===== src/rtl/pbi_spi_shifter_pkg.sv =====
// Shared definitions for the PBI byte-wide SPI master: state encodings,
// default idle byte, register offsets and status byte layout.
package pbi_spi_shifter_pkg;

  localparam int unsigned DIV_W  = 4;
  localparam int unsigned BYTE_W = 8;
  localparam int unsigned BIT_W  = 3;

  localparam logic [BYTE_W-1:0] IDLE_TX_DEFAULT = 8'hFF;

  typedef enum logic [1:0] {
    ST_IDLE = 2'd0,
    ST_LO   = 2'd1,
    ST_HI   = 2'd2
  } state_t;

  // Register offsets seen by the decoder and read mux
  typedef enum logic [15:0] {
    REG_STATUS = 16'hD1FC,
    REG_SELECT = 16'hD1FD,
    REG_DATA   = 16'hD1FE
  } reg_addr_t;

  typedef struct packed {
    logic       busy;
    logic       done;
    logic       overrun;
    logic [4:0] rsvd;
  } status_t;

  function automatic status_t make_status(input logic busy, input logic done,
                                          input logic overrun);
    status_t s;
    s.busy    = busy;
    s.done    = done;
    s.overrun = overrun;
    s.rsvd    = '0;
    return s;
  endfunction

endpackage


===== src/rtl/pbi_spi_shifter_tick.sv =====
// Half-period divider: counts 0..HALF_DIV while enabled and pulses tick_c
// on the last count; restart or disable returns the count to zero.
module pbi_spi_shifter_tick
  import pbi_spi_shifter_pkg::*;
#(
  parameter int unsigned HALF_DIV = 0
) (
  input  logic Phi2,
  input  logic Reset,
  input  logic en,
  input  logic restart,
  output logic tick_c
);

  localparam logic [DIV_W-1:0] LAST = DIV_W'(HALF_DIV);

  logic [DIV_W-1:0] cnt;

  assign tick_c = en && (cnt == LAST);

  // Count wraps to zero on every tick, which coincides with each state change
  always_ff @(negedge Phi2) begin
    if (!Reset) begin
      cnt <= '0;
    end else if (restart || !en || tick_c) begin
      cnt <= '0;
    end else begin
      cnt <= cnt + DIV_W'(1);
    end
  end

endmodule


===== src/rtl/pbi_spi_shifter.sv =====
// Byte-wide SPI mode-0 master for the PBI board: shifts 8 bits MSB-first,
// captures SpiDI, and keeps Busy/Done/Overrun for the status read mux.
module pbi_spi_shifter
  import pbi_spi_shifter_pkg::*;
#(
  parameter int unsigned       HALF_DIV = 0,
  parameter logic [BYTE_W-1:0] IDLE_TX  = IDLE_TX_DEFAULT
) (
  input  logic              Phi2,
  input  logic              Reset,
  input  logic              WrStb,
  input  logic [BYTE_W-1:0] WrData,
  input  logic              RdStb,
  input  logic              CsWrStb,
  input  logic              CsWrData,
  input  logic              AutoRead,
  input  logic              SpiDI,
  output logic              SpiDO,
  output logic              SpiCK,
  output logic              SpiCS,
  output logic [BYTE_W-1:0] RxData,
  output logic              Busy,
  output logic              Done,
  output logic              Overrun
);

  state_t            state;
  logic [BYTE_W-2:0] sh;
  logic              din_q;
  logic [BIT_W-1:0]  bitcnt;
  logic              tick_c;
  logic              start_c;
  logic [BYTE_W-1:0] start_byte_c;

  assign start_c      = (state == ST_IDLE) && !Busy && (WrStb || (RdStb && AutoRead));
  assign start_byte_c = WrStb ? WrData : IDLE_TX;

  pbi_spi_shifter_tick #(
    .HALF_DIV(HALF_DIV)
  ) u_tick (
    .Phi2   (Phi2),
    .Reset  (Reset),
    .en     (state != ST_IDLE),
    .restart(start_c),
    .tick_c (tick_c)
  );

  // sh holds the not-yet-sent tx bits on the MSB side and collects rx bits
  // on the LSB side; the bit sampled at the end of LO waits in din_q until
  // the shift at the end of HI.
  always_ff @(negedge Phi2) begin
    if (!Reset) begin
      state   <= ST_IDLE;
      sh      <= '0;
      din_q   <= 1'b0;
      bitcnt  <= '0;
      Busy    <= 1'b0;
      SpiCK   <= 1'b0;
      SpiDO   <= 1'b0;
      SpiCS   <= 1'b0;
      RxData  <= '0;
      Done    <= 1'b0;
      Overrun <= 1'b0;
    end else begin
      if (CsWrStb) begin
        SpiCS <= CsWrData;
      end
      if (CsWrStb) begin
        Overrun <= 1'b0;
      end else if (WrStb && Busy) begin
        Overrun <= 1'b1;
      end

      case (state)
        ST_IDLE: begin
          SpiCK <= 1'b0;
          if (WrStb || RdStb) begin
            Done <= 1'b0;
          end
          if (start_c) begin
            sh     <= start_byte_c[BYTE_W-2:0];
            SpiDO  <= start_byte_c[BYTE_W-1];
            bitcnt <= BIT_W'(BYTE_W - 1);
            Busy   <= 1'b1;
            state  <= ST_LO;
          end
        end

        ST_LO: begin
          if (tick_c) begin
            SpiCK <= 1'b1;
            din_q <= SpiDI;
            state <= ST_HI;
          end
        end

        ST_HI: begin
          if (tick_c) begin
            SpiCK <= 1'b0;
            if (bitcnt != '0) begin
              sh     <= {sh[BYTE_W-3:0], din_q};
              SpiDO  <= sh[BYTE_W-2];
              bitcnt <= bitcnt - BIT_W'(1);
              state  <= ST_LO;
            end else begin
              RxData <= {sh, din_q};
              Busy   <= 1'b0;
              Done   <= 1'b1;
              SpiDO  <= 1'b0;
              state  <= ST_IDLE;
            end
          end
        end

        default: begin
          state <= ST_IDLE;
        end
      endcase
    end
  end

endmodule


===== config.mk =====
export PLATFORM = ihp-sg13g2
export DESIGN_NAME = pbi_spi_shifter
export DESIGN_NICKNAME = d
export VERILOG_FILES = /design/src/rtl/pbi_spi_shifter_pkg.sv /design/src/rtl/pbi_spi_shifter_tick.sv /design/src/rtl/pbi_spi_shifter.sv
export SDC_FILE = /design/constraint.sdc
export NUM_CORES = 1
export LEC_CHECK = 0
export BUFFER_PORTS_ARGS = -buffer_cell sg13g2_buf_2
export CAP_MARGIN = 0
export CELL_PAD_IN_SITES_DETAIL_PLACEMENT = 1
export CELL_PAD_IN_SITES_GLOBAL_PLACEMENT = 1
export CORE_MARGIN = 17
export CORE_UTILIZATION = 39
export CTS_CLUSTER_SIZE = 7
export DETAILED_ROUTE_END_ITERATION = 7
export PLACE_DENSITY_LB_ADDON = 0.1
export SLEW_MARGIN = 0
export SYNTH_ARGS = -nofsm -noshare
export SYNTH_HDL_FRONTEND = slang
export SYNTH_SLANG_ARGS = --single-unit

===== constraint.sdc =====
create_clock -name Phi2 -period 1.55 [get_ports Phi2]
set_clock_uncertainty 0.15 [all_clocks]
set_input_delay 0.155 -clock Phi2 [delete_from_list [all_inputs] [get_ports Phi2]]
set_output_delay 0.155 -clock Phi2 [all_outputs]
set_load 0.01 [all_outputs]

# Yosys cells after proc, flatten, opt, wreduce, memory -nomap -nowiden
# Index checks and enable logic that the tools add are counted.
dict set report classes {
  addsub 2
  eq_ne 8
  n_mux 29
  n_bitwise 2
  n_reduce_logical 27
}
# operator n
set op_table {}
lappend op_table {{$mux 7} 3}
lappend op_table {{$pmux 7 s2} 1}
lappend op_table {{$mux 1} 12}
lappend op_table {{$reduce_and 3->1} 4}
lappend op_table {{$reduce_and 4->1} 3}
lappend op_table {{$mux 3} 3}
lappend op_table {{$mux 8} 1}
lappend op_table {{$ne 2x1->1 const B} 4}
lappend op_table {{$mux 2} 3}
lappend op_table {{$pmux 1 s2} 3}
lappend op_table {{$pmux 2 s3} 1}
lappend op_table {{$pmux 3 s2} 1}
lappend op_table {{$reduce_bool 3->1} 2}
lappend op_table {{$logic_and 1x1->1} 5}
lappend op_table {{$add 4x1->4 const B} 1}
lappend op_table {{$logic_not 4->1} 1}
lappend op_table {{$logic_or 1x1->1} 4}
lappend op_table {{$ne 2x2->1 const B} 2}
lappend op_table {{$reduce_bool 2->1} 2}
lappend op_table {{$reduce_or 2->1} 2}
lappend op_table {{$pmux 1 s3} 1}
lappend op_table {{$sub 3x1->3 const B} 1}
lappend op_table {{$eq 2x1->1 const B} 1}
lappend op_table {{$eq 2x2->1 const B} 1}
lappend op_table {{4 further kinds} 6}
dict set report totals {
  regBits 31
  input_bits 16
  output_inout_bits 14
  elab_cells 80
}

# Depth between registers and ports, before layout
# Gate-level depths: netlist of the first run.
dict set report depth {
  depth_word 6
  ltp_mapped 7
  mapped_depth_nobuf 4
}

# Hierarchy
# Synthesis of the first run repeated with hierarchy kept, for this count alone.
dict set report hier_totals {
  hier_cells 172
  area_unflattened_um2 2895.8
}
# mod n_inst cells_each area_each_um2
set by_module_without_submodules {}
lappend by_module_without_submodules {pbi_spi_shifter 1 154 2543.8}
lappend by_module_without_submodules {pbi_spi_shifter_tick 1 18 352.0}

==> results of run 1 <==
-- metal layers --
metal | track usage | up-vias
Metal5 | 0 | -
Metal4 | 0.00200 | 0
Metal2 | 0.171 | 609
Metal1 | - | 819
Metal3 | 0.0907 | 39
-- worst paths after layout --
path              slack, ns                  to  depth (start not counted)             startpoint
setup / recovery      -0.03                Busy                          1      Busy$_SDFFE_NN0P_
hold / removal         0.16  sh[0]$_SDFFE_NN0P_                          2     sh[0]$_SDFFE_NN0P_
setup reg to reg       0.17  sh[2]$_SDFFE_NN0P_                          6  state[1]$_SDFFE_NN0P_
hold reg to reg        0.16  sh[0]$_SDFFE_NN0P_                          2     sh[0]$_SDFFE_NN0P_
-- power by group --
part | switching [mW] | total (mW) | internal, mW
combinational | 0.106 | 0.201 | 0.0947
sequential | 0.0326 | 1.19 | 1.16
clock | 0.315 | 0.592 | 0.277
total | 0.454 | 1.98 | 1.53
-- synth_stat cells (3+ instances only) --
cell | number | share of area
dfrbpq_1 | 31 | 0.53
o21ai_1 | 18 | 0.057
a21oi_1 | 17 | 0.054
and2_1 | 16 | 0.051
inv_1 | 14 | 0.027
mux2_1 | 9 | 0.057
nor2_1 | 9 | 0.023
nand4_1 | 8 | 0.030
buf_1 | 7 | 0.018
a221oi_1 | 5 | 0.025
nand2_1 | 5 | 0.013
buf_2 | 3 | 0.0095
nand2b_1 | 3 | 0.0095
nand3_1 | 3 | 0.0095
nor2b_1 | 3 | 0.0095
nor3_1 | 3 | 0.0095
-- stage by stage --
step | setup TNS, ns | instance area [um^2] | instances | setup WS, ns | hold WS (ns)
2_1_floorplan | -1.42 | 3100 | 198 | -0.156 | 0.132
3_3_place_gp | -2.90 | 3440 | 236 | -0.192 | 0.133
3_5_place_dp | -3.38 | 3440 | 236 | -0.229 | 0.150
4_1_cts | -0.267 | 3840 | 288 | -0.0363 | 0.163
5_1_grt | -0.847 | 3940 | 293 | -0.0702 | 0.190
6_report | -0.159 | 3940 | 293 | -0.0282 | 0.160
-- placed cells by master (no fill, tap or decap), types with 2 or more instances in the layout --
| master | n |
|---|---|
| dfrbpq_2 | 4 |
| dfrbpq_1 | 27 |
| buf_4 | 11 |
| nor3_2 | 2 |
| nor2b_1 | 3 |
| nand2_1 | 5 |
| nor2_1 | 9 |
| nand3_1 | 3 |
| buf_1 | 29 |
| inv_1 | 45 |
| nor3_1 | 3 |
| nand3b_1 | 2 |
| a221oi_1 | 5 |
| xor2_1 | 2 |
| and2_1 | 15 |
| a21oi_1 | 16 |
| buf_2 | 30 |
| buf_8 | 6 |
| o21ai_1 | 18 |
| mux2_1 | 9 |
| nand4_1 | 8 |
| nand2b_1 | 3 |
| tiehi | 31 |
-- cell type report --
class                           instances  area share
Tie cell                               31      0.0571
Multi-Input combinational cell        110       0.295
Clock inverter                         32      0.0442
Clock buffer                            9      0.0331
Timing Repair Buffer                   67       0.166
Inverter                               13      0.0179
Sequential cell                        31       0.387
-- logic make-up (layout without fill, tap and decap cells) --
| logic type | Yosys count | count (layout) | synth area share |
|---|---|---|---|
| other | 1 | 31 | 0.00253 |
| XOR/XNOR | 3 | 3 | 0.0152 |
| buffers and inverters | 26 | 121 | 0.0640 |
| AND/OR/NAND/NOR | 57 | 57 | 0.191 |
| flip-flops | 31 | 31 | 0.530 |
| AO/OA/AOI/OAI | 41 | 41 | 0.141 |
| multiplexers | 9 | 9 | 0.0570 |
-- sequential cells by signal (all words and copies together), names as in the netlist --
signal	cells
state	2
Overrun	1
RxData	8
sh	7
SpiCS	1
Busy	1
Done	1
SpiDO	1
u_tick.cnt	4
bitcnt	3
din_q	1
SpiCK	1
-- timing repair --
action	in CTS	in global routing
resized for setup	3	9
endpoints found under the setup margin	15	25
setup buffers	12	5
pin swaps	1	2
==> flow_summary.ini, run 1 <==
[run_status]
status = finished, violations left
violations = setup timing

[synthesis]
syn_avg_cell_area_um2 = 17.1
seq_area_frac_synth = 0.530
syn-cell-area_mm2 = 0.00286
ys_types = 26
yosysWarnings = 1
netlist_instances = 168
synth_ff_type = dfrbpq_1
synth_seq_cells = 31

[layout]
fillers = 492
seq_area_mm2 = 0.00153
diodes = 0
multi_input_area_mm2 = 0.00116
drive_gt1_frac = 0.198
fin_util = 0.558
nets = 310
area_delta_synth_final_pct = 37.6

[die]
num_io_pins = 30
start_util = 0.405
die_height_um = 120
num_rows = 22
taps = 0
dieArea_mm2 = 0.0143
core_mm2 = 0.00707
die_x_um = 120

[grt]
grt_max_degree = 9
overflow = 0
grt_pass1_vias = 1576
grt_pass1_wl_mm = 9.99
antenna_found_initial = 0
grt_usage = 0.0634

[worst_hold_path]
hold_class = flop to flop

[worst_setup_path]
cp-end-kind = output port
arrival_ns = 1.27
slowest_stage = dfrbpq_2
critPathLaunchType = flop
path_max_fanout = 2
crit_buf_inv = 1
max_stage_delay_ns = 0.20
required_ns = 1.24
crit_type = flop to output port
critical-path-top-delay-family = flip-flops
worstPathCellList = buf_8

[timing]
setup_viol_count_final = 13
slew_headroom = 0.901
rsz0062_at_grt = true
worst_slew_pin_slew_ns = 0.249
worst_slack_ns = -0.0282
drv_fanout = 0
hold_viol_final = 0
slew_violations = 0

[clocking]
clockBufferDepth = 2
numCtsBuffers = 9
cts-root-buf = buf_4
clock_sinks = 31
cts_tree = done
cts_hold_buf = 0
path_clk_slew_ns = 0.03
clk_latency_ns = 0.22
cts_max_level = 3

[route]
detail-route-antenna-nets = 0
top_layer = Metal4
vias_per_cell = 5.01
first_pass_iters = 4
vias = 1467
wl_per_cell_um = 21.0
routed_wl_mm = 6.17
drc_errors = 0
drtIter0Drc = 96
wl_metal4_um = 203
dr_wl_metal3_mm = 2.28
wl_metal2_mm = 3.69

[pwr]
p_total_mw = 1.98
power_leakage_nw = 186
ir_worst_vdd_mv = 2.72
p_per_area_mw_per_mm2 = 503

[flow_run]
max_cap_violations = 0

[place]
port_buffers = 29
gp_congestion = 0.487
place_hpwl_mm = 4.29
No activity file was read; power rests on OpenSTA's default activity.
==> run 2: changes to the inputs <==
--- a/config.mk
+++ b/config.mk
@@ -14,6 +14,7 @@
 export CTS_CLUSTER_SIZE = 7
 export DETAILED_ROUTE_END_ITERATION = 7
 export PLACE_DENSITY_LB_ADDON = 0.1
+export SETUP_SLACK_MARGIN = 0.2
 export SLEW_MARGIN = 0
 export SYNTH_ARGS = -nofsm -noshare
 export SYNTH_HDL_FRONTEND = slang
==> run 2 against run 1 <==
Effect of this change: the flow still finishes with violations (setup timing); global-route usage increased by 0.27 points; largest cell class unchanged; sequential power about the same; via count increased by 4.7%; critical path type unchanged; power is 2.8% higher; utilization rose by 5.0 points; largest power group unchanged; clock power about the same.
==> flow_summary.ini, run 2 (synthesis gave the netlist of run 1 again) <==
[pwr]
combPwrFrac = 0.126
p_per_area_mw_per_mm2 = 475
p_int_mw = 1.57
ir_worst_vdd_mv = 3.81
p_total_mw = 2.04
p_sw_mw = 0.472
swShare = 0.232
pwr-share-clk = 0.290
power.share.sequential = 0.585
power_leakage_nw = 169

[layout]
regMostFlops = RxData
area_delta_synth_final_pct = 49.8
final_cell_mix = 44 x inv_1, 35 x buf_1, 31 x tiehi, 27 x dfrbpq_1, 27 x buf_2
nets = 321
layout.cells.non_filler = 304
largest_register_ffs = 8
drive_gt1_frac = 0.250
final_common_cell = inv_1
fin_util = 0.608
diodes = 0
reg.largest.list = RxData (8), sh (7), u_tick.cnt (4)
fillers = 485

[clocking]
cts_max_level = 3
cts_hold_buf = 0
cts-root-buf = buf_4
clk_latency_ns = 0.23
cts_tree = done
numCtsBuffers = 9
path_clk_slew_ns = 0.05
clock_sinks = 31
clockBufferDepth = 2

[grt]
grt_pass1_wl_mm = 10.3
overflow = 0
grt_usage = 0.0661
grt_pass1_vias = 1590
antenna_found_initial = 0
grt_max_degree = 9

[timing]
drv_fanout = 0
slew_violations = 0
setup_viol_count_final = 16
fin_hold_ws_ns = 0.168
hold_viol_final = 0
worst_slack_ns = -0.0352
tns_ns = -0.143
slew_headroom = 0.905
worst_slew_pin_slew_ns = 0.238
rsz0062_at_grt = true

[die]
die_height_um = 120
taps = 0
num_io_pins = 30
die_x_um = 120
num_rows = 22
start_util = 0.405
dieArea_mm2 = 0.0143
core_mm2 = 0.00707

[route]
routed_wl_mm = 6.69
drc_errors = 0
vias_per_cell = 5.05
wl_per_cell_um = 22.0
detail-route-antenna-nets = 0
first_pass_iters = 4
vias = 1536
drtIter0Drc = 118

[worst_setup_path]
crit_type = flop to output port
required_ns = 1.24
slowest_stage = dfrbpq_2
path_max_fanout = 2
crit_buf_inv = 1
cp-end-kind = output port
worstPathCellList = buf_2
max_stage_delay_ns = 0.19
arrival_ns = 1.28
critPathLaunchType = flop
critical-path-top-delay-family = flip-flops

[place]
port_buffers = 29
place_hpwl_mm = 4.46
dp.cells = 239
gp_congestion = 0.455

[run_status]
status = finished, violations left
violations = setup timing

[worst_hold_path]
hold_class = flop to flop

[flow_run]
max_cap_violations = 0
run 2: what timing repair did:
| action | in CTS | in global routing |
|---|---|---|
| endpoints found under the setup margin | 34 | 40 |
| pin swaps | 13 | 6 |
| gates resized for setup | 19 | 8 |
| setup buffers | 13 | 12 |
run 2: area by class of cell:
class                           count  area, um^2  area share
Clock inverter                     32         174      0.0406
Clock buffer                        9         131      0.0304
Timing Repair Buffer               78         933       0.217
Multi-Input combinational cell    110        1220       0.284
Inverter                           13        83.5      0.0194
Sequential cell                    31        1530       0.355
Tie cell                           31         225      0.0524
run 2: worst paths after layout:
kind,startpoint,endpoint,slack (ns),depth (start not counted)
min reg2reg,sh[2]$_SDFFE_NN0P_,sh[2]$_SDFFE_NN0P_,0.17,2
max reg2reg,state[1]$_SDFFE_NN0P_,sh[5]$_SDFFE_NN0P_,0.14,6
min,sh[2]$_SDFFE_NN0P_,sh[2]$_SDFFE_NN0P_,0.17,2
max,Busy$_SDFFE_NN0P_,Busy,-0.04,1
run 2: power groups by stage:
stage          clock network, mW  logic, mW  registers, mW
3_3_place_gp              0.0879      0.192           1.20
6_report                   0.591      0.256           1.19
5_1_grt                    0.684      0.280           1.20
3_5_place_dp              0.0879      0.200           1.20
4_1_cts                    0.597      0.232           1.19
2_1_floorplan             0.0879      0.149           1.19
run 2: routing by layer:
metal / routed length (um) / track usage / up-vias / share of wire
Metal1: - / - / 846 / -
Metal2: 4170 / 0.183 / 647 / 0.62
Metal3: 2380 / 0.0927 / 43 / 0.36
Metal4: 136 / 0 / 0 / 0.020
Metal5: 0 / 0 / - / 0
run 2: worst min-delay path: cells and delay by family, from the launching register on:
kind | cells | cell delay, ns
flops | 1 | 0.19
simple gates | 1 | 0.05
compound gates | 1 | 0.04
run 2: stage by stage:
| step | worst slack (ns) | cell area [um^2] |
|---|---|---|
| after floorplan | -0.156 | 3280 |
| after global placement | -0.197 | 3570 |
| after detailed placement | -0.236 | 3570 |
| after CTS | -0.0380 | 4140 |
| after global routing | -0.0679 | 4290 |
| final | -0.0352 | 4290 |
==> run 3: changes to the inputs <==
--- a/config.mk
+++ b/config.mk
@@ -5,6 +5,7 @@
 export SDC_FILE = /design/constraint.sdc
 export NUM_CORES = 1
 export LEC_CHECK = 0
+export ABC_AREA = 1
 export BUFFER_PORTS_ARGS = -buffer_cell sg13g2_buf_2
 export CAP_MARGIN = 0
 export CELL_PAD_IN_SITES_DETAIL_PLACEMENT = 1
==> run 3 against run 2 <==
Effect of this change: the run still ends with setup timing unresolved; routed wire length rose by 4.6%; final area rose by 4.1%; die area rose by 2.0%; clock power fell by 2%; combinational power rose by 100%; count of clock-buffer cells in the layout did not move; via count rose by 10%; register-to-register slack improved by 0.07 ns; critical path type is now input pin to flop; largest cell class unchanged.
==> flow_summary.ini, run 3 <==
[pwr]
p_int_mw = 1.75
power.share.sequential = 0.539
ir_worst_vdd_mv = 4.50
pwr-share-clk = 0.243
p_per_area_mw_per_mm2 = 537
power_leakage_nw = 158
p_sw_mw = 0.651
p_total_mw = 2.40
combPwrFrac = 0.218
swShare = 0.271

[timing]
slew_headroom = 0.884
setup_viol_count_final = 23
worst_slack_ns = -0.0920
hold_viol_final = 0
slew_violations = 0
rsz0062_at_grt = true
drv_fanout = 0
worst_slew_pin_slew_ns = 0.290

[run_status]
violations = setup timing
status = finished, violations left

[layout]
layout.cells.non_filler = 350
largest_register_ffs = 8
fillers = 524
nets = 367
reg.largest.list = RxData (8), sh (7), u_tick.cnt (4)
final_common_cell = inv_1
final_cell_mix = 58 x inv_1, 37 x buf_1, 32 x a21oi_1, 31 x tiehi, 27 x dfrbpq_1
fin_util = 0.622
drive_gt1_frac = 0.257
regMostFlops = RxData
area_delta_synth_final_pct = 51.7
multi_input_area_mm2 = 0.00126
stdcell_area_mm2 = 0.00447
diodes = 0
seq_area_mm2 = 0.00153

[synthesis]
ys_types = 20
synth_most_common_cell = a21oi_1
netlist_instances = 207
synthTopCellsByCount = 35 x a21oi_1, 31 x dfrbpq_1, 31 x nor2_1
synth_seq_cells = 31
syn_avg_cell_area_um2 = 14.2
synth_largest_area_cell = dfrbpq_1
synth_area_leaders = dfrbpq_1 52%, a21oi_1 11%, nor2_1 7.6%
yosysTopAreaCellShare = 0.515
yosysWarnings = 1
synth_ff_type = dfrbpq_1
seq_area_frac_synth = 0.515
syn-cell-area_mm2 = 0.00295

[route]
drc_errors = 0
dr_wl_metal3_mm = 2.66
wl_per_cell_um = 20.0
routed_wl_mm = 7.00
vias_per_cell = 4.85
wl_metal4_um = 181
vias = 1697
detail-route-antenna-nets = 0
drtIter0Drc = 86
first_pass_iters = 4
wl_metal2_mm = 4.16

[die]
taps = 0
dieArea_mm2 = 0.0146
num_rows = 22
num_io_pins = 30
start_util = 0.410
die_x_um = 121
die_height_um = 121
core_mm2 = 0.00719

[clocking]
clk_latency_ns = 0.23
cts_max_level = 3
cts-root-buf = buf_4
numCtsBuffers = 9
clock_sinks = 31
clockBufferDepth = 2
cts_tree = done
path_clk_slew_ns = 0.03

[worst_setup_path]
r2r_start = state[0]$_SDFFE_NN0P_
slowest_stage = nor2_2
path_max_fanout = 3
required_ns = 0.73
worstPathCellList = buf_16, nand2b_1, a21oi_2, nor2_2, buf_2, nand3_1, nor2b_1
crit_type = input pin to flop
reg2reg_to = bitcnt[2]$_SDFFE_NN0P_
max_stage_delay_ns = 0.12
r2r_slack_ns = 0.21
arrival_ns = 0.82
cp-end-kind = flop
critPathLaunchType = input pin
reg2reg_depth = 8

[flow_run]
max_cap_violations = 0

[grt]
antenna_found_initial = 0
grt_pass1_wl_mm = 10.9
grt_usage = 0.0686
grt_pass1_vias = 1834
grt_max_degree = 9
overflow = 0

[place]
place_ws_ns = -0.324
port_buffers = 29
place_hpwl_mm = 4.68
dpl_cell_area_mm2 = 0.00366
gp_congestion = 0.448
dp.cells = 282

[worst_hold_path]
min-delay-start = u_tick.cnt[0]$_SDFF_NP0_
holdPathEnd = u_tick.cnt[0]$_SDFF_NP0_
hold_class = flop to flop
whs_path_depth = 1
-- run 3: timing repair --
item	CTS	global route
pin swaps	19	6
endpoints found under the setup margin	41	35
setup buffers	18	10
hold buffers	0	0
gates resized for setup	36	5
cloned	0	0
-- run 3: cell families (layout without fill, tap and decap cells) --
kind of cell | count (synthesis) | in the layout | synth area share
AOI/OAI and AO/OA | 48 | 48 | 0.148
xor gates and xnor gates | 1 | 1 | 0.00493
buffers and inverters | 39 | 152 | 0.0874
DFF | 31 | 31 | 0.515
other | 1 | 31 | 0.00246
and+or+nand+nor | 87 | 87 | 0.241
-- run 3: stage by stage --
| stage | hold slack (ns) | TNS [ns] |
|---|---|---|
| finish | 0.125 | -0.995 |
| detailed placement | 0.114 | -4.92 |
| global route | 0.142 | -2.17 |
| floorplan | 0.0956 | -2.63 |
| CTS | 0.121 | -0.239 |
| global placement | 0.112 | -4.65 |
-- run 3: layout make-up --
class | count | area share
Clock buffer | 9 | 0.0292
Clock inverter | 32 | 0.0390
Inverter | 32 | 0.0479
Multi-Input combinational cell | 136 | 0.283
Sequential cell | 31 | 0.341
Tie cell | 31 | 0.0503
Timing Repair Buffer | 79 | 0.210
-- run 3: power by group through the flow --
| stage | registers, mW | logic (mW) | clock network [mW] |
|---|---|---|---|
| global placement | 1.30 | 0.391 | 0.0879 |
| floorplan | 1.28 | 0.268 | 0.0879 |
| global route | 1.30 | 0.579 | 0.668 |
| detailed placement | 1.30 | 0.397 | 0.0879 |
| CTS | 1.29 | 0.488 | 0.592 |
| finish | 1.29 | 0.524 | 0.582 |
-- run 3: how the worst max path moves through the flow --
stage          cells past startpoint  slack, ns         startpoint                     end
2_1_floorplan                      9      -0.21              WrStb      sh[1]$_SDFFE_NN0P_
3_3_place_gp                       9      -0.31              WrStb      sh[3]$_SDFFE_NN0P_
3_5_place_dp                       9      -0.32              WrStb      SpiDO$_SDFFE_NN0P_
4_1_cts                            1      -0.03  Busy$_SDFFE_NN0P_                    Busy
5_1_grt                            9      -0.13              WrStb  bitcnt[2]$_SDFFE_NN0P_
6_report                           7      -0.09           AutoRead  bitcnt[0]$_SDFFE_NN0P_
-- run 3: critical path, delay by kind of cell --
kind	cells	cell delay, ns
AO/OA/AOI/OAI	1	0.09
buffers and inverters	2	0.17
AND/OR/NAND/NOR	4	0.41
-- run 3: metal layers --
layer	up-vias	global-route usage	part of all wire
Metal1	941	-	-
Metal3	27	0.0992	0.38
Metal4	0	0.00195	0.026
Metal2	729	0.183	0.59
Metal5	-	0	0
